### config.mk
export PLATFORM = asap7
export DESIGN_NAME = cpld3_row_stage_flat
export DESIGN_NICKNAME = d
export VERILOG_FILES = /design/src/rtl/cpld3_row_stage_if.sv /design/src/rtl/cpld3_row_stage.sv /design/src/flat_wrapper.sv
export SDC_FILE = /design/constraint.sdc
export NUM_CORES = 1
export LEC_CHECK = 0
export BUFFER_PORTS_ARGS = -buffer_cell BUFx2_ASAP7_75t_R
export CAP_MARGIN = 25
export CORE_MARGIN = 1.5
export CORE_UTILIZATION = 35
export CORNER = TC
export CTS_CLUSTER_SIZE = 16
export DETAILED_ROUTE_END_ITERATION = 16
export HOLD_SLACK_MARGIN = 6.0
export MAX_ROUTING_LAYER = M5
export SETUP_SLACK_MARGIN = 50.0
export SLEW_MARGIN = 20
export SYNTH_ARGS = -nofsm -noshare
export SYNTH_HDL_FRONTEND = slang
export SYNTH_SLANG_ARGS = --single-unit
### constraint.sdc
# times in ps, capacitances in fF
create_clock -name clk -period 419 [get_ports clk]
set_input_delay 83.8 -clock clk [delete_from_list [all_inputs] [get_ports clk]]
set_output_delay 83.8 -clock clk [all_outputs]
set_load 0.5 [all_outputs]
### src/rtl/cpld3_row_stage_if.sv
// Bus between one row-buffer stage and its neighbours: the word and row index
// arriving from the left, and the registered word, {hit, sel} and last-row
// flag leaving to the right.
interface cpld3_row_stage_if #(
    parameter int ROWS = 8,
    parameter int COLS = 5
);
    localparam int SEL_W = $clog2(ROWS);

    logic [COLS-1:0]  left_in2;
    logic [SEL_W-1:0] sel;
    logic [2:0]       pos_c;
    logic [SEL_W:0]   sel_out2;
    logic [COLS-1:0]  right_out2;
    logic             last_row;

    // Upstream side: drives the scan inputs and observes the forwarded outputs.
    modport master (
        output left_in2, sel, pos_c,
        input  sel_out2, right_out2, last_row
    );

    // Stage side: consumes the scan inputs and produces the registered outputs.
    modport slave (
        input  left_in2, sel, pos_c,
        output sel_out2, right_out2, last_row
    );
endinterface

### src/rtl/cpld3_row_stage.sv
// One slice of a chained row buffer for a scanned LED/pixel matrix. Every
// clock it swaps the addressed row: the incoming word is stored and the word
// previously held there is forwarded right, together with the row index, a
// cursor-hit flag taken from the old word, and a last-row marker.
module cpld3_row_stage #(
    parameter int ROWS = 8,
    parameter int COLS = 5
) (
    input  logic               clk,
    input  logic               rst,
    cpld3_row_stage_if.slave   bus
);
    localparam int SEL_W = $clog2(ROWS);
    localparam logic [SEL_W-1:0] LAST_SEL = SEL_W'(ROWS - 1);

    logic [COLS-1:0] mem [ROWS];
    logic [COLS-1:0] old_word;
    logic            hit;

    // Old contents of the addressed row and the cursor bit within it; the
    // cursor is matched column by column so pos_c values beyond the last
    // column never index past the word and simply give no hit.
    always_comb begin
        old_word = mem[bus.sel];
        hit      = 1'b0;
        for (int i = 0; i < COLS; i++) begin
            if (bus.pos_c == 3'(i)) begin
                hit = old_word[i];
            end
        end
    end

    // Read-before-write swap of the addressed row, with all outputs registered.
    always_ff @(posedge clk or negedge rst) begin
        if (!rst) begin
            for (int r = 0; r < ROWS; r++) begin
                mem[r] <= '0;
            end
            bus.right_out2 <= '0;
            bus.sel_out2   <= '0;
            bus.last_row   <= 1'b0;
        end else begin
            bus.right_out2   <= old_word;
            mem[bus.sel]     <= bus.left_in2;
            bus.sel_out2     <= {hit, bus.sel};
            bus.last_row     <= (bus.sel == LAST_SEL);
        end
    end
endmodule

### src/flat_wrapper.sv
// flat-port wrapper written by rule: the top's interface ports become plain ports
module cpld3_row_stage_flat 
#(
    parameter int ROWS = 8,
    parameter int COLS = 5
)
  (clk, rst, bus_left_in2, bus_sel, bus_pos_c, bus_sel_out2, bus_right_out2, bus_last_row);
  cpld3_row_stage_if #(.ROWS(ROWS), .COLS(COLS)) bus_i ();
  input  logic clk;
  input  logic rst;
  input wire logic [$bits(bus_i.left_in2)-1:0] bus_left_in2;
  input wire logic [$bits(bus_i.sel)-1:0] bus_sel;
  input wire logic [$bits(bus_i.pos_c)-1:0] bus_pos_c;
  output wire logic [$bits(bus_i.sel_out2)-1:0] bus_sel_out2;
  output wire logic [$bits(bus_i.right_out2)-1:0] bus_right_out2;
  output wire logic [$bits(bus_i.last_row)-1:0] bus_last_row;
  assign bus_i.left_in2 = bus_left_in2;
  assign bus_i.sel = bus_sel;
  assign bus_i.pos_c = bus_pos_c;
  assign bus_sel_out2 = bus_i.sel_out2;
  assign bus_right_out2 = bus_i.right_out2;
  assign bus_last_row = bus_i.last_row;
  cpld3_row_stage #(.ROWS(ROWS), .COLS(COLS)) u_core (.clk(clk), .rst(rst), .bus(bus_i));
endmodule
==> impl_metrics.csv, run 1 <==
group,metric,value,unit
run_status,outcome,"finished clean",
place,hpwl,502,um
route,wl_per_cell,1.83,um
power,p_per_area,7510,nW/um^2
final_layout,diodes,0,
timing,period_minus_slack,304,ps
clocking,h-tree-depth,2,
floorplan,io_pins,23,
synthesis,yosysTopAreaCellShare,0.521,
timing,hold_viol_final,0,
critical_path,required,472,ps
power,cellLeakagePower,23.5,nW
floorplan,die_height,13.2,um
synthesis,syn_avg_cell_area,0.145,sq um
global_routing,overflow,0,
route,drc,0,
timing,worst_pin_slew,230,ps
power,intPower,0.215,mW
final_layout,register_area,19.0,sq um
synthesis,yosysTopAreaCell,"DFFASRHQNx1",
synthesis,synth_warnings,1,
clocking,cts-root-buf,"BUFx2",
global_routing,grt.total_usage,0.0645,
critical_path,crit_path_end_kind,"flip-flop",
timing,fin_hold_ws,39.4,ps
global_routing,grt_max_degree,51,
power,clkPwrFrac,0.243,
floorplan,num_rows,37,
route,drtPass1Iterations,3,
place,numPortBuffers,22,
critical_path,worstSetupStartpointType,"input pin",
synthesis,synth-seq-area-share,0.521,
critical_path,critPathMaxFanout,17,
flow_run,maxCapViolCount,0,
floorplan,core,101,sq um
place,gp_congestion,0.554,
power,p_seq_frac,0.515,
synthesis,synth_cells,251,
final_layout,final_core_util,0.410,
clocking,cts_buffer_depth,2,
power,ir_worst_vdd,1.95,mV
final_layout,final_cell_mix,"50 x DFFASRHQNx1, 50 x TIEHIx1, 33 x NOR2x1",
final_layout,multiInputGateArea,14.4,sq um
timing,final.setup.tns,0,ps
synthesis,synth_seq_cells,50,
power,p_comb_frac,0.242,
final_layout,nets,324,
route,drtIter0Drc,107,
timing,timing.slew.headroom,0.282,
timing,rsz0062_at_grt,"false",
route,m2_length,323,um
timing,setup_viol,0,
route,via_count,2393,
global_routing,grt_first_pass_wirelength,1120,um
synthesis,netlist-cell-type-count,22,
timing,max_clock_freq,3.29,GHz
clocking,hold_buffers,0,
floorplan,die-width,13.2,um
final_layout,fill_cells,537,
clocking,path_clk_slew,43,ps
worst_hold_path,hold_path_class,"input pin to flip-flop",
route,ant_nets,0,
final_layout,area_growth,14.3,%
floorplan,start_util,0.359,
place,placed_area,40.8,sq um
final_layout,drive_gt1_frac,0.189,
route,dr_wl_m4,36,um
power,power_switching_share,0.310,
timing,finalCritPeriodShare,0.725,
route,drt-vias-per-instance,6.20,
clocking,cts_buffers,5,
route,dr_wl_m3,335,um
clocking,ctsResizeCount,0,
timing,finalClockSkew,5.75,ps
synthesis,synth_area_leaders,"DFFASRHQNx1 52%, NOR2x1 7.9%, AO21x1 7.5%",
global_routing,grt_pass1_vias,2182,
critical_path,worstSetupPathType,"input pin to flip-flop",
route,drt-total-wl,708,um
timing,drv_slew,0,
final_layout,post-route-cell-area,41.6,sq um
clocking,post-cts-setup-buffer-count,0,
critical_path,crit_arrival,357,ps
synthesis,netlist_area,36.4,sq um
clocking,worstSkewPairLatency,58,ps
floorplan,die_area,174,sq um
clocking,cts_tree,"built",
clocking,clock-sinks,50,
power,power.total,0.312,mW
power,switchingPower,0.0968,mW
[Yosys cell counts]
| cell type | number |
|---|---|
| DFFASRHQNx1 | 50 |
| NOR2x1 | 33 |
| AO21x1 | 31 |
| INVx1 | 27 |
| NAND2x1 | 24 |
| BUFx2 | 13 |
| OR3x1 | 13 |
| OA21x2 | 12 |
| OA211x2 | 8 |
| AND3x1 | 6 |
| AND4x1 | 5 |
| OR4x1 | 5 |
| AND2x2 | 4 |
| AO221x1 | 4 |
| OAI21x1 | 4 |
| BUFx3 | 3 |
| BUFx6f | 3 |
| AO33x2 | 2 |
| AO32x1 | 1 |
| BUFx4f | 1 |
| OR2x2 | 1 |
| TIEHIx1 | 1 |
[final cells by class]
cell class	count	area share
multi-input combinational	153	0.347
inverter	27	0.0284
tie	50	0.0526
clock buffer	8	0.0196
timing repair buffer	24	0.0442
sequential	50	0.456
tap	74	0.0519
[state kept, by name, indices dropped and copies added (netlist names)]
signal / count
u_core.bus.sel_out2: 4
u_core.bus.last_row: 1
u_core.mem: 40
u_core.bus.right_out2: 5
[power by group through the flow]
stage | combinational, mW | sequential [mW] | clock [mW]
after floorplan | 0.0631 | 0.162 | 0
after global placement | 0.0747 | 0.165 | 0
after detailed placement | 0.0751 | 0.165 | 0
after CTS | 0.0756 | 0.161 | 0.0772
after global routing | 0.0800 | 0.162 | 0.0811
final | 0.0754 | 0.161 | 0.0760
[worst paths after layout]
check | end | cells past startpoint | slack (ps) | from
worst max-delay path | u_core.bus.sel_out2[3] | 7 | 115 | bus_sel[0]
worst min-delay path | u_core.bus.sel_out2[0] | 1 | 39 | bus_sel[0]
worst max register to register | u_core.bus.sel_out2[3] | 6 | 152 | u_core.mem[10]
worst min register to register | u_core.mem[27] | 2 | 68 | u_core.mem[27]
max in group asynchronous | u_core.bus.right_out2[2] | 1 | 307 | rst
min in group asynchronous | u_core.mem[36] | 1 | 59 | rst
[critical path, cell delays in order]
cell     delay, ps
BUFx2           38
INVx1           63
NAND2x1         15
AO33x2          42
AO221x1         35
AO33x2          41
OR4x1           33
[metrics by stage]
stage / setup slack, ps / cells
after floorplan: 125 / 300
after global placement: 62.7 / 378
after detailed placement: 60.6 / 378
after CTS: 121 / 386
after global routing: 112 / 386
final: 115 / 386
[metal layers]
metal,track usage,share of wire,up-vias
M1,-,-,899
M2,0.130,0.46,1388
M3,0.0894,0.47,93
M4,0.0114,0.051,13
M5,0.0115,0.018,0
M6,-,0,0
M7,-,0,-
[cell families after synthesis]
logic type	after synthesis	synth area share
buf+inv	47	0.0810
flops	50	0.521
simple gates	91	0.223
other cells	1	0.00120
compound gates	62	0.174
Note: power is estimated with default switching activity, not from simulation.
==> run 2, diff against run 1 <==
--- a/config.mk
+++ b/config.mk
@@ -5,6 +5,7 @@
 export SDC_FILE = /design/constraint.sdc
 export NUM_CORES = 1
 export LEC_CHECK = 0
+export ABC_AREA = 1
 export BUFFER_PORTS_ARGS = -buffer_cell BUFx2_ASAP7_75t_R
 export CAP_MARGIN = 25
 export CORE_MARGIN = 1.5
==> constraint.sdc (replaced) <==
# times in ps, capacitances in fF
create_clock -name clk -period 300 [get_ports clk]
set_input_delay 60 -clock clk [delete_from_list [all_inputs] [get_ports clk]]
set_output_delay 60 -clock clk [all_outputs]
set_load 0.5 [all_outputs]
==> impl_metrics.csv, run 2 <==
group,metric,value,unit
run_status,outcome,"finished clean",
clocking,path_clk_slew,42,ps
floorplan,die_area,182,sq um
synthesis,netlist-cell-type-count,19,
final_layout,drive_gt1_frac,0.158,
timing,drv_slew,0,
final_layout,final_common_cell,"NOR2x1",
final_layout,top_regs,"u_core.mem (40), u_core.bus.right_out2 (5), u_core.bus.sel_out2 (4)",
route,drc,0,
critical_path,crit_arrival,149,ps
clocking,ctsResizeCount,0,
route,wl_per_cell,1.67,um
timing,period_minus_slack,209,ps
critical_path,crit_chain,"INVx1 -> BUFx2",
clocking,cts_tree,"built",
synthesis,synth.most_common_cell,"NOR2x1",
critical_path,cpPeakStageDelay,63,ps
floorplan,core,107,sq um
clocking,worstSkewPairLatency,58,ps
clocking,clock-sinks,50,
final_layout,largest_reg_flops,40,
synthesis,synth_seq_cells,50,
final_layout,nets,343,
critical_path,required,240,ps
final_layout,final_cell_mix,"69 x NOR2x1, 50 x DFFASRHQNx1, 50 x TIEHIx1",
place,gp_congestion,0.549,
critical_path,worstSetupPathType,"flip-flop to output pin",
power,p_per_area,9610,nW/um^2
clocking,cts_buffers,5,
place,numPortBuffers,22,
critical_path,crit_path_end_kind,"output pin",
timing,max_clock_freq,4.79,GHz
global_routing,grt_pass1_vias,2119,
clocking,cts_buffer_depth,2,
place,placed_area,43.3,sq um
clocking,h-tree-depth,2,
critical_path,slowest_stage,"DFFASRHQNx1",
global_routing,grt.total_usage,0.0619,
route,drtPass1Iterations,3,
critical_path,worstSetupStartpointType,"flip-flop",
final_layout,area_growth,13.8,%
route,drtIter0Drc,46,
worst_hold_path,hold_path_class,"input pin to flip-flop",
timing,worst_pin_slew,98.5,ps
timing,fin_hold_ws,12.5,ps
timing,hold_viol_final,0,
final_layout,layoutNonFillerInstCount,406,
global_routing,grt_first_pass_wirelength,1110,um
synthesis,netlist_area,38.6,sq um
timing,worst_slack,91.1,ps
place,dp.cells,399,
route,drt-vias-per-instance,5.64,
final_layout,post-route-cell-area,43.9,sq um
final_layout,diodes,0,
final_layout,top_register,"u_core.mem",
synthesis,synth_area_leaders,"DFFASRHQNx1 49%, NOR2x1 16%, AO21x1 9.1%",
flow_run,maxCapViolCount,0,
synthesis,synth_top_flop_cell,"DFFASRHQNx1",
timing,finalClockSkew,5.69,ps
floorplan,num_rows,38,
final_layout,final_core_util,0.408,
timing,finalCritPeriodShare,0.696,
clocking,cts-root-buf,"BUFx2",
synthesis,yosysTopAreaCell,"DFFASRHQNx1",
floorplan,die_height,13.5,um
place,place_ws,38.9,ps
timing,final.setup.tns,0,ps
global_routing,grt_max_degree,51,
synthesis,yosysTopAreaCellShare,0.492,
critical_path,critPathMaxFanout,1,
route,via_count,2291,
synthesis,syn_avg_cell_area,0.148,sq um
power,power.total,0.422,mW
place,hpwl,485,um
power,ir_worst_vdd,3.23,mV
synthesis,async_reset_ff_frac,1.00,
synthesis,synth-seq-area-share,0.492,
route,drt-total-wl,679,um
power,cellLeakagePower,24.1,nW
floorplan,die-width,13.5,um
floorplan,start_util,0.359,
synthesis,synth_commonest_cells,"69 x NOR2x1, 50 x DFFASRHQNx1, 40 x AO21x1",
floorplan,io_pins,23,
global_routing,overflow,0,
timing,setup_viol,0,
clocking,post-cts-setup-buffer-count,0,
timing,timing.slew.headroom,0.692,
synthesis,synth_cells,260,
timing,rsz0062_at_grt,"false",
clocking,hold_buffers,0,
synthesis,synth_warnings,1,
route,ant_nets,0,
==> run 2: cell families after synthesis <==
family | count (synthesis) | synth area share
and+or+nand+nor | 117 | 0.284
AOI/OAI and AO/OA | 63 | 0.157
DFF | 50 | 0.492
buffers and inverters | 29 | 0.0658
other | 1 | 0.00113
==> run 2: path summary, 6_finish.rpt <==
path                       depth (start not counted)  slack (ps)                      to                      from
max                                                2          91       bus_right_out2[2]  u_core.bus.right_out2[2]
min                                                1          12  u_core.bus.sel_out2[0]                bus_sel[0]
max reg2reg                                        7          98  u_core.bus.sel_out2[3]            u_core.mem[17]
min reg2reg                                        2          77          u_core.mem[35]            u_core.mem[35]
max in group asynchronous                          2         251          u_core.mem[25]                       rst
min in group asynchronous                          2          13           u_core.mem[9]                       rst
==> run 2: final cells by class <==
cell class | count | area [sq um]
fillers | 560 | 63.6
flip-flops and latches | 50 | 19.0
multi-input cells | 180 | 17.0
well taps | 76 | 2.22
tie cells | 50 | 2.19
repair buffers | 27 | 2.16
inverters | 16 | 0.816
clock buffers | 7 | 0.510
==> run 2: layer usage <==
layer / vias up / wire length (um) / GRT usage
M1: 916 / - / -
M2: 1291 / 298 / 0.119
M3: 73 / 322 / 0.0881
M4: 11 / 41 / 0.0111
M5: 0 / 18 / 0.0153
M6: 0 / 0 / -
M7: - / 0 / -
==> run 2: worst max-delay path: cells and delay by family (launching register included) <==
kind	cells	cell delay (ps)
buffers and inverters	2	28
DFF	1	63
==> run 2: report_power, final <==
part	leakage [nW]	internal, mW	switching (mW)
registers	8.58	0.198	0.0255
logic	15.0	0.0551	0.0600
clock network	0.477	0.0236	0.0591
total	24.1	0.277	0.145
==> run 3, diff against run 2 <==
==> constraint.sdc (replaced) <==
# times in ps, capacitances in fF
create_clock -name clk -period 204 [get_ports clk]
set_input_delay 40.8 -clock clk [delete_from_list [all_inputs] [get_ports clk]]
set_output_delay 40.8 -clock clk [all_outputs]
set_load 0.5 [all_outputs]
==> impl_metrics.csv, run 3 (synthesis results as in run 2) <==
group,metric,value,unit
global_routing,grt_pass1_vias,2491,
power,intPower,0.467,mW
timing,drv_slew,0,
final_layout,diodes,0,
route,drt-total-wl,746,um
critical_path,cpMostUsedCell,"NAND2x1",
timing,worst_pin_slew,58.6,ps
clocking,path_clk_slew,45,ps
critical_path,crit_path_end,"u_core.bus.sel_out2[3]",
final_layout,final_cell_mix,"68 x NOR2x1, 57 x BUFx3, 50 x DFFASRHQNx1, 50 x TIEHIx1, 40 x AO21x1",
final_layout,top_regs,"u_core.mem (40), u_core.bus.right_out2 (5), u_core.bus.sel_out2 (4)",
route,drt-vias-per-instance,5.60,
clocking,clock-sinks,50,
floorplan,io_pins,23,
critical_path,worstSetupStartpointType,"flip-flop",
worst_hold_path,hold_path_class,"input pin to flip-flop",
timing,rsz0062_at_grt,"true",
global_routing,overflow,0,
final_layout,nets,403,
timing,finalCritPeriodShare,0.958,
global_routing,grt_max_degree,21,
final_layout,largest_reg_flops,40,
global_routing,grt.total_usage,0.0683,
power,power_switching_share,0.331,
power,cellLeakagePower,32.9,nW
power,p_per_area,14000,nW/um^2
power,p_comb_frac,0.344,
critical_path,crit_path_end_kind,"flip-flop",
critical_path,slowest_stage,"DFFASRHQNx1",
final_layout,top_register,"u_core.mem",
power,switchingPower,0.231,mW
route,wl_per_cell,1.60,um
floorplan,core,107,sq um
floorplan,die_height,13.5,um
route,ant_nets,0,
critical_path,worstSetupPathType,"flip-flop to flip-flop",
power,power.total,0.699,mW
final_layout,fill_cells,552,
place,numPortBuffers,22,
timing,setup_viol,0,
floorplan,die_area,182,sq um
timing,timing.slew.headroom,0.817,
route,drtPass1Iterations,2,
flow_run,maxCapViolCount,0,
final_layout,final_common_cell,"NOR2x1",
global_routing,grt_first_pass_wirelength,1220,um
critical_path,crit_start,"u_core.mem[18]",
clocking,cts_tree,"built",
clocking,cts-root-buf,"BUFx2",
power,clkPwrFrac,0.192,
timing,max_clock_freq,5.12,GHz
floorplan,start_util,0.359,
route,via_count,2609,
place,place_ws,-24.2,ps
clocking,h-tree-depth,2,
route,drc,0,
run_status,outcome,"finished clean",
critical_path,r2r-start,"u_core.mem[18]",
place,hpwl,518,um
floorplan,num_rows,38,
timing,worst_slack,8.66,ps
power,p_seq_frac,0.463,
critical_path,r2r_setup_slack,9,ps
critical_path,r2r_cells,7,
final_layout,drive_gt1_frac,0.292,
clocking,worstSkewPairLatency,58,ps
timing,period_minus_slack,195,ps
power,ir_worst_vdd,4.51,mV
clocking,cts_buffers,5,
place,gp_congestion,0.562,
critical_path,required,248,ps
timing,hold_viol_final,0,
route,drtIter0Drc,24,
clocking,cts_buffer_depth,2,
critical_path,crit_chain,"NAND2x1 -> NAND3x1 -> NAND2x1 -> OAI21x1 -> NAND2x1 -> OAI21x1 -> NAND2x2",
critical_path,r2r-end,"u_core.bus.sel_out2[3]",
final_layout,area_growth,29.8,%
timing,finalClockSkew,5.52,ps
critical_path,cpPeakStageDelay,72,ps
critical_path,crit_arrival,239,ps
critical_path,critPathMaxFanout,2,
floorplan,die-width,13.5,um
run 3: cell types whose count changed in the layout (fill, tap and decap cells not counted):
cell / delta
BUFx3: +54
BUFx6f: +8
BUFx2: -6
AND2x2: -2
AND2x4: +2
INVx4: +2
AND3x1: -1
AND3x4: +1
BUFx8: +1
INVx3: +1
NOR2x1: -1
NOR2x2: +1
run 3: cell type report:
cell class                      count  area (sq um)  area share
Tie cell                           50          2.19      0.0437
Clock inverter                      1        0.0729     0.00146
Timing Repair inverter              2         0.175     0.00350
Multi-Input combinational cell    180          17.3       0.346
Sequential cell                    50          19.0       0.379
Tap cell                           76          2.22      0.0443
Clock buffer                        6         0.539      0.0108
Timing Repair Buffer               85          7.76       0.155
Inverter                           16         0.816      0.0163
run 3: worst min path at each step:
stage,from,to,cells after the start
3_3_place_gp,rst,u_core.mem[33],1
3_5_place_dp,rst,u_core.mem[33],1
4_1_cts,bus_pos_c[2],u_core.bus.sel_out2[3],4
5_1_grt,bus_left_in2[2],u_core.mem[37],2
2_1_floorplan,rst,u_core.bus.last_row,0
6_report,bus_left_in2[2],u_core.mem[27],2
run 3: per-stage QoR:
stage          cells   util  hold slack (ps)  area (sq um)  TNS (ps)
2_1_floorplan    309      -             19.6          41.5         0
3_3_place_gp     418  0.426             52.2          45.8      -209
3_5_place_dp     418  0.426             52.1          45.8      -239
4_1_cts          460  0.461             6.31          49.6         0
5_1_grt          466  0.465             6.05          50.0    -0.828
6_report         466  0.465             8.69          50.0         0
run 3: layer usage:
metal	global-route usage	share of wire	routed length, um	up-vias
M2	0.123	0.42	313	1457
M5	0.0157	0.029	22	0
M1	-	-	-	1036
M7	-	0	0	-
M6	-	0	0	0
M4	0.0122	0.063	47	13
M3	0.105	0.49	362	103
run 3: critical path: cells and delay by family, from the launching register on:
family	cells	cell delay, ps
AOI/OAI and AO/OA	2	27
DFF	1	72
and+or+nand+nor	5	81
run 3: power groups by stage:
stage | clock [mW] | sequential (mW) | combinational (mW)
floorplan | 0 | 0.334 | 0.147
global placement | 0 | 0.339 | 0.181
detailed placement | 0 | 0.338 | 0.183
CTS | 0.137 | 0.324 | 0.237
global route | 0.145 | 0.327 | 0.253
finish | 0.134 | 0.324 | 0.241
run 3: timing repair:
item	in CTS	in global routing
setup buffers	30	2
hold buffers	3	4
setup endpoints to repair	24	16
pin swaps	25	12
gates resized for setup	11	0
gates cloned	2	0
endpoints found under the hold margin	14	9
